## src/rtl/int_ctrl.sv

```systemverilog
// Memory-mapped interrupt controller: synchronises request lines, latches pending
// state per line in edge or level mode, masks them and drives a registered INT to the core.
module int_ctrl #(
    parameter int N_IRQ = 8
) (
    input  logic             clk,
    input  logic             reset,
    input  logic [N_IRQ-1:0] irq_in,
    input  logic             sel,
    input  logic [1:0]       addr,
    input  logic             we,
    input  logic [31:0]      wdata,
    output logic [31:0]      rdata,
    output logic             INT
);

    localparam logic [1:0] ADDR_PENDING = 2'd0;
    localparam logic [1:0] ADDR_MASK    = 2'd1;
    localparam logic [1:0] ADDR_VECTOR  = 2'd2;
    localparam logic [1:0] ADDR_EDGE    = 2'd3;

    logic [N_IRQ-1:0] s1_r, s2_r, s3_r;
    logic [N_IRQ-1:0] pending_r, mask_r, edge_r;
    logic             int_r;

    logic [N_IRQ-1:0] rise_s, clr_s, active_s, pending_nxt_s;
    logic             wr_s;
    logic [4:0]       vec_idx_s;
    logic             unused_wdata_s;

    // Lowest set index wins; scanning downward lets lower indices overwrite higher ones.
    function automatic logic [4:0] lowest_index(input logic [N_IRQ-1:0] v);
        logic [4:0] idx;
        idx = 5'd0;
        for (int i = N_IRQ - 1; i >= 0; i--) begin
            idx = v[i] ? 5'(i) : idx;
        end
        return idx;
    endfunction

    assign wr_s           = sel & we;
    assign rise_s         = s2_r & ~s3_r;
    assign active_s       = pending_r & mask_r;
    assign vec_idx_s      = lowest_index(active_s);
    assign unused_wdata_s = ^wdata;
    assign INT            = int_r;

    // W1C strobe and next pending value; a rise in the same cycle overrides a clear.
    always_comb begin
        clr_s = '0;
        if (wr_s && (addr == ADDR_PENDING)) begin
            clr_s = wdata[N_IRQ-1:0];
        end else begin
            clr_s = '0;
        end
        pending_nxt_s = (edge_r & (rise_s | (pending_r & ~clr_s))) | (~edge_r & s2_r);
    end

    // Synchroniser, pending/mask/mode registers and the registered interrupt level.
    always_ff @(posedge clk) begin
        if (reset) begin
            s1_r      <= '0;
            s2_r      <= '0;
            s3_r      <= '0;
            pending_r <= '0;
            mask_r    <= '0;
            edge_r    <= '1;
            int_r     <= 1'b0;
        end else begin
            s1_r      <= irq_in;
            s2_r      <= s1_r;
            s3_r      <= s2_r;
            pending_r <= pending_nxt_s;
            int_r     <= |active_s;
            if (wr_s && (addr == ADDR_MASK)) begin
                mask_r <= wdata[N_IRQ-1:0];
            end else begin
                mask_r <= mask_r;
            end
            if (wr_s && (addr == ADDR_EDGE)) begin
                edge_r <= wdata[N_IRQ-1:0];
            end else begin
                edge_r <= edge_r;
            end
        end
    end

    // Read mux: combinational so the core can capture it in the same cycle.
    always_comb begin
        rdata = 32'd0;
        case (addr)
            ADDR_PENDING: rdata[N_IRQ-1:0] = pending_r;
            ADDR_MASK:    rdata[N_IRQ-1:0] = mask_r;
            ADDR_VECTOR: begin
                rdata[31]  = |active_s;
                rdata[4:0] = vec_idx_s;
            end
            ADDR_EDGE:    rdata[N_IRQ-1:0] = edge_r;
            default:      rdata = 32'd0;
        endcase
    end

endmodule

```

## config.mk

```make
export PLATFORM = asap7
export DESIGN_NAME = int_ctrl
export DESIGN_NICKNAME = d
export VERILOG_FILES = /design/src/rtl/int_ctrl.sv
export SDC_FILE = /design/constraint.sdc
export NUM_CORES = 1
export LEC_CHECK = 0
export ABC_AREA = 0
export BUFFER_PORTS_ARGS = -buffer_cell BUFx2_ASAP7_75t_R
export CORE_MARGIN = 3
export CORE_UTILIZATION = 30
export CORNER = WC
export DETAILED_ROUTE_END_ITERATION = 7
export SYNTH_ARGS = -nofsm -noshare
export SYNTH_HDL_FRONTEND = slang
export SYNTH_SLANG_ARGS = --single-unit
```

## constraint.sdc

```tcl
# times in ps, capacitances in fF
create_clock -name clk -period 465 [get_ports clk]
set_input_delay 46.5 -clock clk [delete_from_list [all_inputs] [get_ports clk]]
set_output_delay 46.5 -clock clk [all_outputs]
set_load 0.5 [all_outputs]
```

Word-level counts from Yosys, hierarchy flattened
Cells that the tools add are included.

word-level totals
  register bits = 49
  bits of input ports = 46
  logic and storage cells = 38

operators by class
  equal/unequal tests = 3
  muxes and demuxes = 12
  bitwise logic cells = 11
  reductions and logical operators = 5

operators with widths
  kind                                                             number
  8-bit bitwise AND                                                5
  3-bit 2-to-1 mux                                                 8
  8-bit inverter                                                   3
  5-bit one-hot mux with 4 select lines                            1
  8-bit OR                                                         2
  3-bit one-hot mux with 3 select lines                            1
  8-bit 2-to-1 mux                                                 1
  8-bit OR reduction                                               1
  2-bit == test, second input constant                             2
  1-bit logical AND                                                3
  2-bit by 1-bit == test with 1-bit output, second input constant  1
  2-bit zero test                                                  1
  1-bit bitwise AND                                                1
  1-bit 2-to-1 mux                                                 1

Logic depth before layout (Yosys ltp)
Gate-level depths: netlist of run 1.

  word-level depth = 10
  mapped depth = 6

Least setup slack after synthesis of run 1
No wires, ideal clock.

  path type = register to output
  start point = reg pending_r[6]
  end point = out rdata[0]
  arrival = 292.6 ps
  setup slack = 125.9 ps
  cell stages (with the launch flop) = 5
  buffers on the path = 0
  path through = DFFHQNx1 OR2x2 AO32x1 AO222x2 AO222x2

between the ends
  cells in the longest elaborated chain, start to end = 9

RTL lines
  what                                   line  source
  start, declared                        23    logic [N_IRQ-1:0] pending_r, mask_r, edge_r;
  start signal, assigned                 73    pending_r <= pending_nxt_s;
  8-bit bitwise AND                      43    assign active_s = pending_r & mask_r;
  3-bit 2-to-1 mux (7 in a row)          36    idx = v[i] ? 5'(i) : idx;
  5-bit one-hot mux with 4 select lines  91    case (addr)
  end, declared                          13    output logic [31:0] rdata,

No other way between the ends.

Final worst setup path of run 1
Same ends and word-level chain as after synthesis.

==> results of run 1 <==
==> state kept, by name, indices dropped and copies added, names as in the netlist <==
register,count
INT,1
edge_r,8
mask_r,8
pending_r,8
s1_r,8
s2_r,8
s3_r,8
==> kinds of logic (layout without fill, tap and decap cells) <==
group                  count (synthesis)  in the layout  share of synthesized area (%)
AOI/OAI and AO/OA                     66             66                           22.0
buffers and inverters                 64             92                           12.5
DFF                                   49             49                           44.3
other                                  1             23                          0.136
and+or+nand+nor                       76             76                           21.0
==> synth_stat cells (2+ instances only) <==
cell / n / area, um2
AND3x1: 4 / 0.350
OA22x2: 2 / 0.292
AO221x1: 2 / 0.292
AO222x2: 3 / 0.525
NAND2x1: 22 / 1.92
BUFx2: 37 / 2.70
AO21x1: 32 / 2.80
OR2x2: 11 / 0.962
INVx1: 23 / 1.01
OA211x2: 14 / 1.63
OAI21x1: 8 / 0.933
BUFx3: 3 / 0.262
OR3x1: 8 / 0.700
DFFHQNx1: 49 / 14.3
AND2x2: 8 / 0.700
NOR2x1: 20 / 1.75
OA21x2: 2 / 0.204
==> final timing paths <==
| check | endpoint | cells past startpoint | start |
|---|---|---|---|
| worst max register to register | pending_r[4]$_SDFF_PP0_ | 4 | pending_r[4]$_SDFF_PP0_ |
| worst max-delay path | rdata[0] | 5 | pending_r[6]$_SDFF_PP0_ |
| worst min-delay path | pending_r[2]$_SDFF_PP0_ | 4 | wdata[2] |
| worst min register to register | s3_r[7]$_SDFF_PP0_ | 1 | s2_r[7]$_SDFF_PP0_ |
==> power by group through the flow <==
stage                     clock (mW)  combinational (mW)  sequential (mW)
after global routing          0.0720              0.0260            0.105
final                         0.0672              0.0240            0.105
after floorplan                    0              0.0179            0.108
after global placement             0              0.0209            0.109
after detailed placement           0              0.0210            0.109
after CTS                     0.0683              0.0236            0.105
==> area by class of cell <==
class | count | share of cell area, %
sequential | 49 | 37.6
multi-input combinational | 142 | 36.5
timing repair buffer | 60 | 11.8
tap | 74 | 5.68
inverter | 24 | 2.80
clock buffer | 7 | 2.65
tie | 23 | 2.65
clock inverter | 1 | 0.307
==> critical path: stages, from the launching register on <==
cell      delay [ps]
DFFHQNx1         109
OR2x2             44
AO32x1            45
AO222x2           62
AO222x2           63
BUFx3             30
==> metrics by stage <==
step                worst slack [ps]  power [mW]
finish                         -21.6       0.196
global route                   -38.4       0.203
CTS                            -24.6       0.197
detailed placement              79.8       0.130
global placement                79.4       0.129
floorplan                        126       0.126
==> what timing repair did <==
item                       4_1_cts  5_1_grt
pin swaps                        4        0
resized for setup                1        0
hold endpoints to repair        22        3
cloned                           0        0
hold buffers                    23        2
setup buffers                    0        2
setup endpoints to repair        1        2
==> metal layers <==
metal / routed length (um) / vias to the layer above
M1: - / 891
M2: 301 / 1092
M3: 257 / 107
M4: 79 / 30
M5: 48 / 0
M6: 0 / 0
M7: 0 / -
==> key figures, run 1 <==
Status
  – Status: finished with violations
  – Failing checks: negative setup slack

GRT
  – M3 GRT Util: slightly below 5%
  – Global-route wire length before repair: 1030 um
  – Gr busiest metal: M2
  – Pin count of the biggest net entering global routing: 24
  – M4 Use GR: 1.92%
  – Gr usage total: 3.09%
  – Vias in the first global route: roughly 2,000
  – Grt M2 use: between 6 and 7%
  – Total grt overflow: 0

Clock tree
  – CTS Buffer Depth: 2
  – Clk pin slew, worst setup/hold paths: approximately 74 ps
  – H-tree Lvls: 2
  – Worst skew pair latency: approximately 90 ps
  – CTS tree: done
  – Clock sink count: 49
  – Root Driver: BUFx2
  – Total CTS buffers: 5

Cells and area
  – Register area: around 14 um2
  – Commonest non-fill, non-tap cell in the layout: BUFx2
  – Area occupied by multi-input gates: roughly 14 um2
  – Layout cell share with drive strength beyond 1: between 30% and 40%
  – Net count, final: between 300 and 400
  – P&R area growth vs syn: 17.8%
  – Final Util: between 30% and 40%
  – Layout fillers: 528
  – Fin area: 38.0 um2
  – Commonest non-fill, non-tap cells in the layout: 63 x BUFx2, 49 x DFFHQNx1, 32 x AO21x1
  – Non-filler cells, final: 380
  – Antenna cells: 0

STA
  – Clk_skew: 10.7 ps
  – RSZ-0062 raised after global routing: yes
  – Worst Hold Slack: between 8 and 9 ps
  – Final Hold Viols: 0
  – Final period util: 105%
  – Setup violators final: 1
  – Final Critical Period: a little under 500 ps
  – Final worst-path setup slack: -21.6 ps
  – Max Clk Rate: 2.05 GHz
  – Max_slew headroom: a little over a third
  – Fin Setup TNS: -21.6 ps
  – Tightest Pin Transition: 207 ps
  – Slew Limit Fails: 0

Floorplanning
  – Die area: between 200 and 300 um2
  – Chip width: roughly 16 um
  – Die Span Y: 16.4 um
  – Row cnt: 37
  – Core area: a little over 100 um2
  – Initial Util: a little under a third
  – # IOs: 79

Drt
  – DRT antenna net count: 0
  – Post-DR vias/cell: roughly 5.6
  – DRT Wirelength: between 600 and 700 um
  – Detailed-route via count: 2,120
  – Post-route DRC: 0
  – Drt pass-1 iters: 4
  – Drt initial violations: 52
  – Drt wl/cell: about 1.8 um

Placed design
  – Routability cong.: around 0.54
  – Placement Cell Area: ~35 um2
  – Port bufs: 31
  – DPL Wire Length: roughly 520 um
  – Cells after DPL: between 300 and 400

Pwr
  – PD cells: a little over 5000 mW/mm2
  – Max VDD drop: 1790 uV
  – Clock share of power: between 30% and 40%
  – Leak Pwr: about 430 nW
  – P_sw: 46.9 uW
  – Pint: around 150 uW
  – Gate power share: between 10% and 20%
  – Sw frac: a little under a quarter
  – Flop pwr share: 53.4%

Job
  – Max-Cap Viols: 0

Hold path
  – Min-Delay Path Class: input pin to flip-flop

Setup path
  – Worst setup SP type: flip-flop
  – Critical Path End Type: output pin
  – R2R Setup Slk: 202 ps
  – CP Data Arrival Time: roughly 440 ps
  – Req. time, crit path: about 420 ps
  – Crit path kind: flip-flop to output pin
  – Critical path peak fanout: 4

Synthesis
  – Post-synthesis sequential area ratio: about 44%
  – Synth warn: 1
  – Synth Register Bits: about 50
  – Post-synth ARST share: 0%
  – Synthesized area: between 30 and 40 um2
  – Netlist cell types: 25
  – Post-Syn Instances: 256
  – Avg Inst Size Synth: about 0.13 um2
  – Synth Flop Type: DFFHQNx1
No activity file was read; power rests on OpenSTA's default activity.
==> run 2: changes to the inputs <==
Settings changed: CORE_UTILIZATION 30 to 56, PLACE_DENSITY from default to 0.86.
==> key figures, run 2 (same netlist as run 1, synthesis figures left out) <==
Clock tree
  – Clk pin slew, worst setup/hold paths: around 64 ps
  – CTS tree: done
  – Clock sink count: 49
  – H-tree Lvls: 2
  – Root Driver: BUFx2
  – Total CTS buffers: 5
  – CTS Buffer Depth: 2
  – Worst skew pair latency: just over 80 ps

STA
  – Clk_skew: about 7.7 ps
  – RSZ-0062 raised after global routing: yes
  – Final worst-path setup slack: -0.808 ps
  – Max_slew headroom: a little over a third
  – Max Clk Rate: 2.15 GHz
  – Tightest Pin Transition: between 200 and 250 ps
  – Final Critical Period: 466 ps
  – Setup violators final: 1
  – Final Hold Viols: 0
  – Final period util: 100%
  – Fin Setup TNS: -0.808 ps
  – Slew Limit Fails: 0

Pwr
  – Flop pwr share: between 60% and 70%
  – P_sw: approximately 42 uW
  – Max VDD drop: 1260 uV
  – Gate power share: approximately 14%
  – PD cells: between 4000 and 5000 mW/mm2
  – Pint: 127 uW
  – Leak Pwr: 409 nW
  – Sw frac: 24.8%
  – Clock share of power: between 20% and 30%
  – Total power after layout: 169 uW

GRT
  – Global-route wire length before repair: 992 um
  – Pin count of the biggest net entering global routing: 24
  – Gr usage total: between 4 and 5%
  – Total grt overflow: 0
  – Vias in the first global route: approximately 2,000

Floorplanning
  – # IOs: 79
  – Core area: approximately 55 um2
  – Die area: between 150 and 200 um2
  – Row cnt: 27
  – Initial Util: between 50% and 60%
  – Chip width: around 14 um
  – Die Span Y: between 10 and 15 um

Drt
  – Post-route DRC: 0
  – Drt initial violations: 65
  – DRT antenna net count: 0
  – Post-DR vias/cell: approximately 6.0
  – Drt pass-1 iters: 5
  – Detailed-route via count: about 2,100
  – Drt wl/cell: 1.81 um
  – DRT Wirelength: roughly 640 um

Cells and area
  – Layout cell share with drive strength beyond 1: between 30% and 40%
  – Fin area: approximately 36 um2
  – Commonest non-fill, non-tap cells in the layout: 56 x BUFx2, 49 x DFFHQNx1, 32 x AO21x1
  – Commonest non-fill, non-tap cell in the layout: BUFx2
  – Net count, final: around 340
  – Antenna cells: 0
  – P&R area growth vs syn: 12.4%

Placed design
  – Routability cong.: 0.535
  – Port bufs: 31
  – Placement Cell Area: ~34 um2
  – DPL Wire Length: between 400 and 500 um

Setup path
  – Req. time, crit path: 419 ps
  – CP Data Arrival Time: about 420 ps
  – Worst setup SP type: flip-flop
  – Critical Path End Type: output pin
  – R2R Setup Slk: ~220 ps
  – Crit path kind: flip-flop to output pin
  – Critical path peak fanout: 2
  – R2r startpoint: pending_r[6]$_SDFF_PP0_
  – Critical path origin: pending_r[6]$_SDFF_PP0_
  – R2R depth: 4

Status
  – Failing checks: negative setup slack
  – Status: finished with violations

Hold path
  – Hold Startpoint: reset
  – Min-Delay Path Class: input pin to flip-flop
  – WHS Path Cells: 2

Job
  – Max-Cap Viols: 0
==> run 2: what timing repair did <==
item,in CTS,in global routing
endpoints found under the hold margin,16,1
endpoints found under the setup margin,1,2
pin swaps,3,0
resized for setup,1,0
hold buffers,16,1
setup buffers,2,0
cloned,0,0
==> run 2: cell type report <==
cell class,count,area (um2)
Sequential cell,49,14.3
Fill cell,307,18.9
Multi-Input combinational cell,142,13.9
Clock buffer,7,0.554
Timing Repair Buffer,52,3.88
Tie cell,23,1.01
Tap cell,54,1.57
Inverter,24,1.06
==> run 2: power groups by stage <==
stage / Combinational, mW / Sequential (mW) / Clock, mW
4_1_cts: 0.0229 / 0.104 / 0.0421
3_5_place_dp: 0.0207 / 0.109 / 0
6_report: 0.0230 / 0.104 / 0.0417
5_1_grt: 0.0248 / 0.105 / 0.0450
3_3_place_gp: 0.0205 / 0.109 / 0
2_1_floorplan: 0.0179 / 0.108 / 0
==> run 2: routing by layer <==
layer  global-route usage (%)  vias up  wire length, um
M1                          -      874                -
M2                       8.67     1079              232
M3                       7.61      125              281
M4                       2.87       36               83
M5                       1.61        0               37
M6                          0        0                0
M7                          0        -                0
==> run 2: worst max-delay path: stages (launching register included) <==
cell,delay [ps]
DFFHQNx1,95
OR2x2,41
AO32x1,44
AO222x2,63
AO222x2,63
BUFx3,29
==> run 2: final timing paths <==
| check | end |
|---|---|
| worst max register to register | INT$_SDFF_PP0_ |
| worst min-delay path | s2_r[6]$_SDFF_PP0_ |
| worst min register to register | s3_r[7]$_SDFF_PP0_ |
| worst max-delay path | rdata[0] |
==> run 2: through the flow <==
stage / hold WS, ps / std cells / setup WS [ps] / util, %
global placement: 71.8 / 325 / 81.2 / 62.2
floorplan: 56.1 / 278 / 126 / -
detailed placement: 72.1 / 325 / 82.0 / 62.2
finish: 4.99 / 351 / -0.808 / 65.7
global route: 0.242 / 351 / -14.5 / 65.7
CTS: 4.50 / 350 / 0.153 / 65.6
==> run 3: changes to the inputs <==
Settings changed: CORE_UTILIZATION 56 to 47, PLACE_DENSITY 0.86 to 0.78.
Clock period 465 ps to 410 ps, I/O delays scaled along.
==> key figures, run 3 (same netlist as run 1, synthesis figures left out) <==
Floorplanning
  – Initial Util: 50.1%
  – Chip width: roughly 14 um
  – Row cnt: 29
  – Die Span Y: between 10 and 15 um
  – # IOs: 79
  – Die area: between 200 and 250 um2
  – Core area: 64.3 um2

Drt
  – WL M3: ~290 um
  – DRT Wirelength: about 660 um
  – Drt pass-1 iters: 2
  – M2 WL: 244 um
  – Routed wl M4: slightly below 80 um
  – Post-route DRC: 0
  – Detailed-route via count: around 2,200
  – Drt wl/cell: ~1.8 um
  – Drt initial violations: 71
  – Post-DR vias/cell: ~6
  – DRT antenna net count: 0

Setup path
  – CP Data Arrival Time: approximately 420 ps
  – Critical path peak fanout: 2
  – R2r startpoint: pending_r[2]$_SDFF_PP0_
  – Critical path origin: mask_r[6]$_SDFFE_PP0P_
  – Req. time, crit path: about 370 ps
  – Critical Path End Type: output pin
  – Crit path kind: flip-flop to output pin
  – Worst setup SP type: flip-flop

STA
  – Final Critical Period: 459 ps
  – Max_slew headroom: a little under half
  – Final period util: 112%
  – Final worst-path setup slack: -48.7 ps
  – Setup violators final: 3
  – Tightest Pin Transition: between 150 and 200 ps
  – Slew Limit Fails: 0
  – Max Clk Rate: 2.18 GHz
  – Final Hold Viols: 0
  – Clk_skew: 7.21 ps
  – RSZ-0062 raised after global routing: yes

Clock tree
  – Clock sink count: just under 50
  – CTS tree: done
  – H-tree Lvls: 2
  – Root Driver: BUFx2
  – CTS Buffer Depth: 2
  – Total CTS buffers: 5
  – Clk pin slew, worst setup/hold paths: around 64 ps
  – Worst skew pair latency: approximately 82 ps

Pwr
  – Total power after layout: 194 uW
  – PD cells: between 5000 and 6000 mW/mm2
  – Max VDD drop: 1470 uV
  – Leak Pwr: 431 nW

GRT
  – Gr busiest metal: M2
  – Gr usage total: 3.89%
  – Global-route wire length before repair: between 1000 and 1500 um
  – Vias in the first global route: ~2,100
  – Pin count of the biggest net entering global routing: 18
  – M3 GRT Util: approximately 6.9%
  – Grt M2 use: about 8.0%
  – M4 Use GR: about 2.2%
  – Total grt overflow: 0

Cells and area
  – Commonest non-fill, non-tap cells in the layout: 70 x BUFx2, 49 x DFFHQNx1, 32 x AO21x1
  – Final Util: between 50% and 60%
  – Net count, final: between 300 and 400
  – Commonest non-fill, non-tap cell in the layout: BUFx2
  – Layout cell share with drive strength beyond 1: between 30% and 40%
  – Antenna cells: 0
  – P&R area growth vs syn: 16.8%

Status
  – Failing checks: negative setup slack
  – Status: finished with violations

Job
  – Max-Cap Viols: 0

Hold path
  – Min-Delay Path Class: input pin to flip-flop
  – Hold Startpoint: wdata[6]

Placed design
  – Routability cong.: 0.539
  – DPL Wire Length: between 500 and 600 um
  – Port bufs: 31
==> run 3: changes by cell type in the layout (fill, tap and decap cells not counted) <==
cell,change
INVx2,+1
INVx1,-1
BUFx3,+3
BUFx2,+14
==> run 3: final timing paths <==
kind	endpoint	slack, ps	cells after the start
setup / recovery	rdata[0]	-49	5
setup reg to reg	INT$_SDFF_PP0_	104	6
hold / removal	pending_r[6]$_SDFF_PP0_	11	4
hold reg to reg	s3_r[7]$_SDFF_PP0_	69	1
==> run 3: through the flow <==
| step | cells | setup slack (ps) | setup TNS (ps) | cell area [um2] | hold WS (ps) |
|---|---|---|---|---|---|
| finish | 372 | -48.7 | -95.3 | 37.6 | 11.5 |
| global route | 372 | -63.4 | -162 | 37.6 | 4.87 |
| CTS | 365 | -48.4 | -98.2 | 37.1 | 0.176 |
| detailed placement | 334 | 41.5 | 0 | 34.8 | 71.8 |
| global placement | 334 | 41.6 | 0 | 34.8 | 71.7 |
| floorplan | 278 | 76.4 | 0 | 33.2 | 50.6 |
==> run 3: critical path: stages, from the launching register on <==
cell,delay [ps]
DFFHQNx1,94
OR2x2,41
AO32x1,44
AO222x2,63
AO222x2,63
BUFx3,29
==> run 3: report_power, final <==
part           switching, mW  internal [mW]
combinational         0.0130         0.0151
clock                 0.0321         0.0151
sequential           0.00285          0.115
total                 0.0480          0.146
==> run 3: repair_timing <==
item | in CTS | in global routing
resized for setup | 3 | 2
cloned | 0 | 0
setup buffers | 4 | 2
pin swaps | 6 | 0
setup endpoints to repair | 3 | 4
hold buffers | 20 | 5
hold endpoints to repair | 23 | 5
==> run 3: area by class of cell <==
type / count / area, um2
tie: 23 / 1.01
sequential: 49 / 14.3
clock buffer: 7 / 0.554
inverter: 24 / 1.08
timing repair buffer: 69 / 5.16
tap: 58 / 1.69
fill: 396 / 26.6
multi-input combinational: 142 / 13.9
==> run 3: routing by layer <==
metal  part of all wire [%]  vias up
M4                       12       37
M3                       44      128
M2                       37     1118
M5                      7.7        0
M1                        -      908
M7                        0        -
M6                        0        0
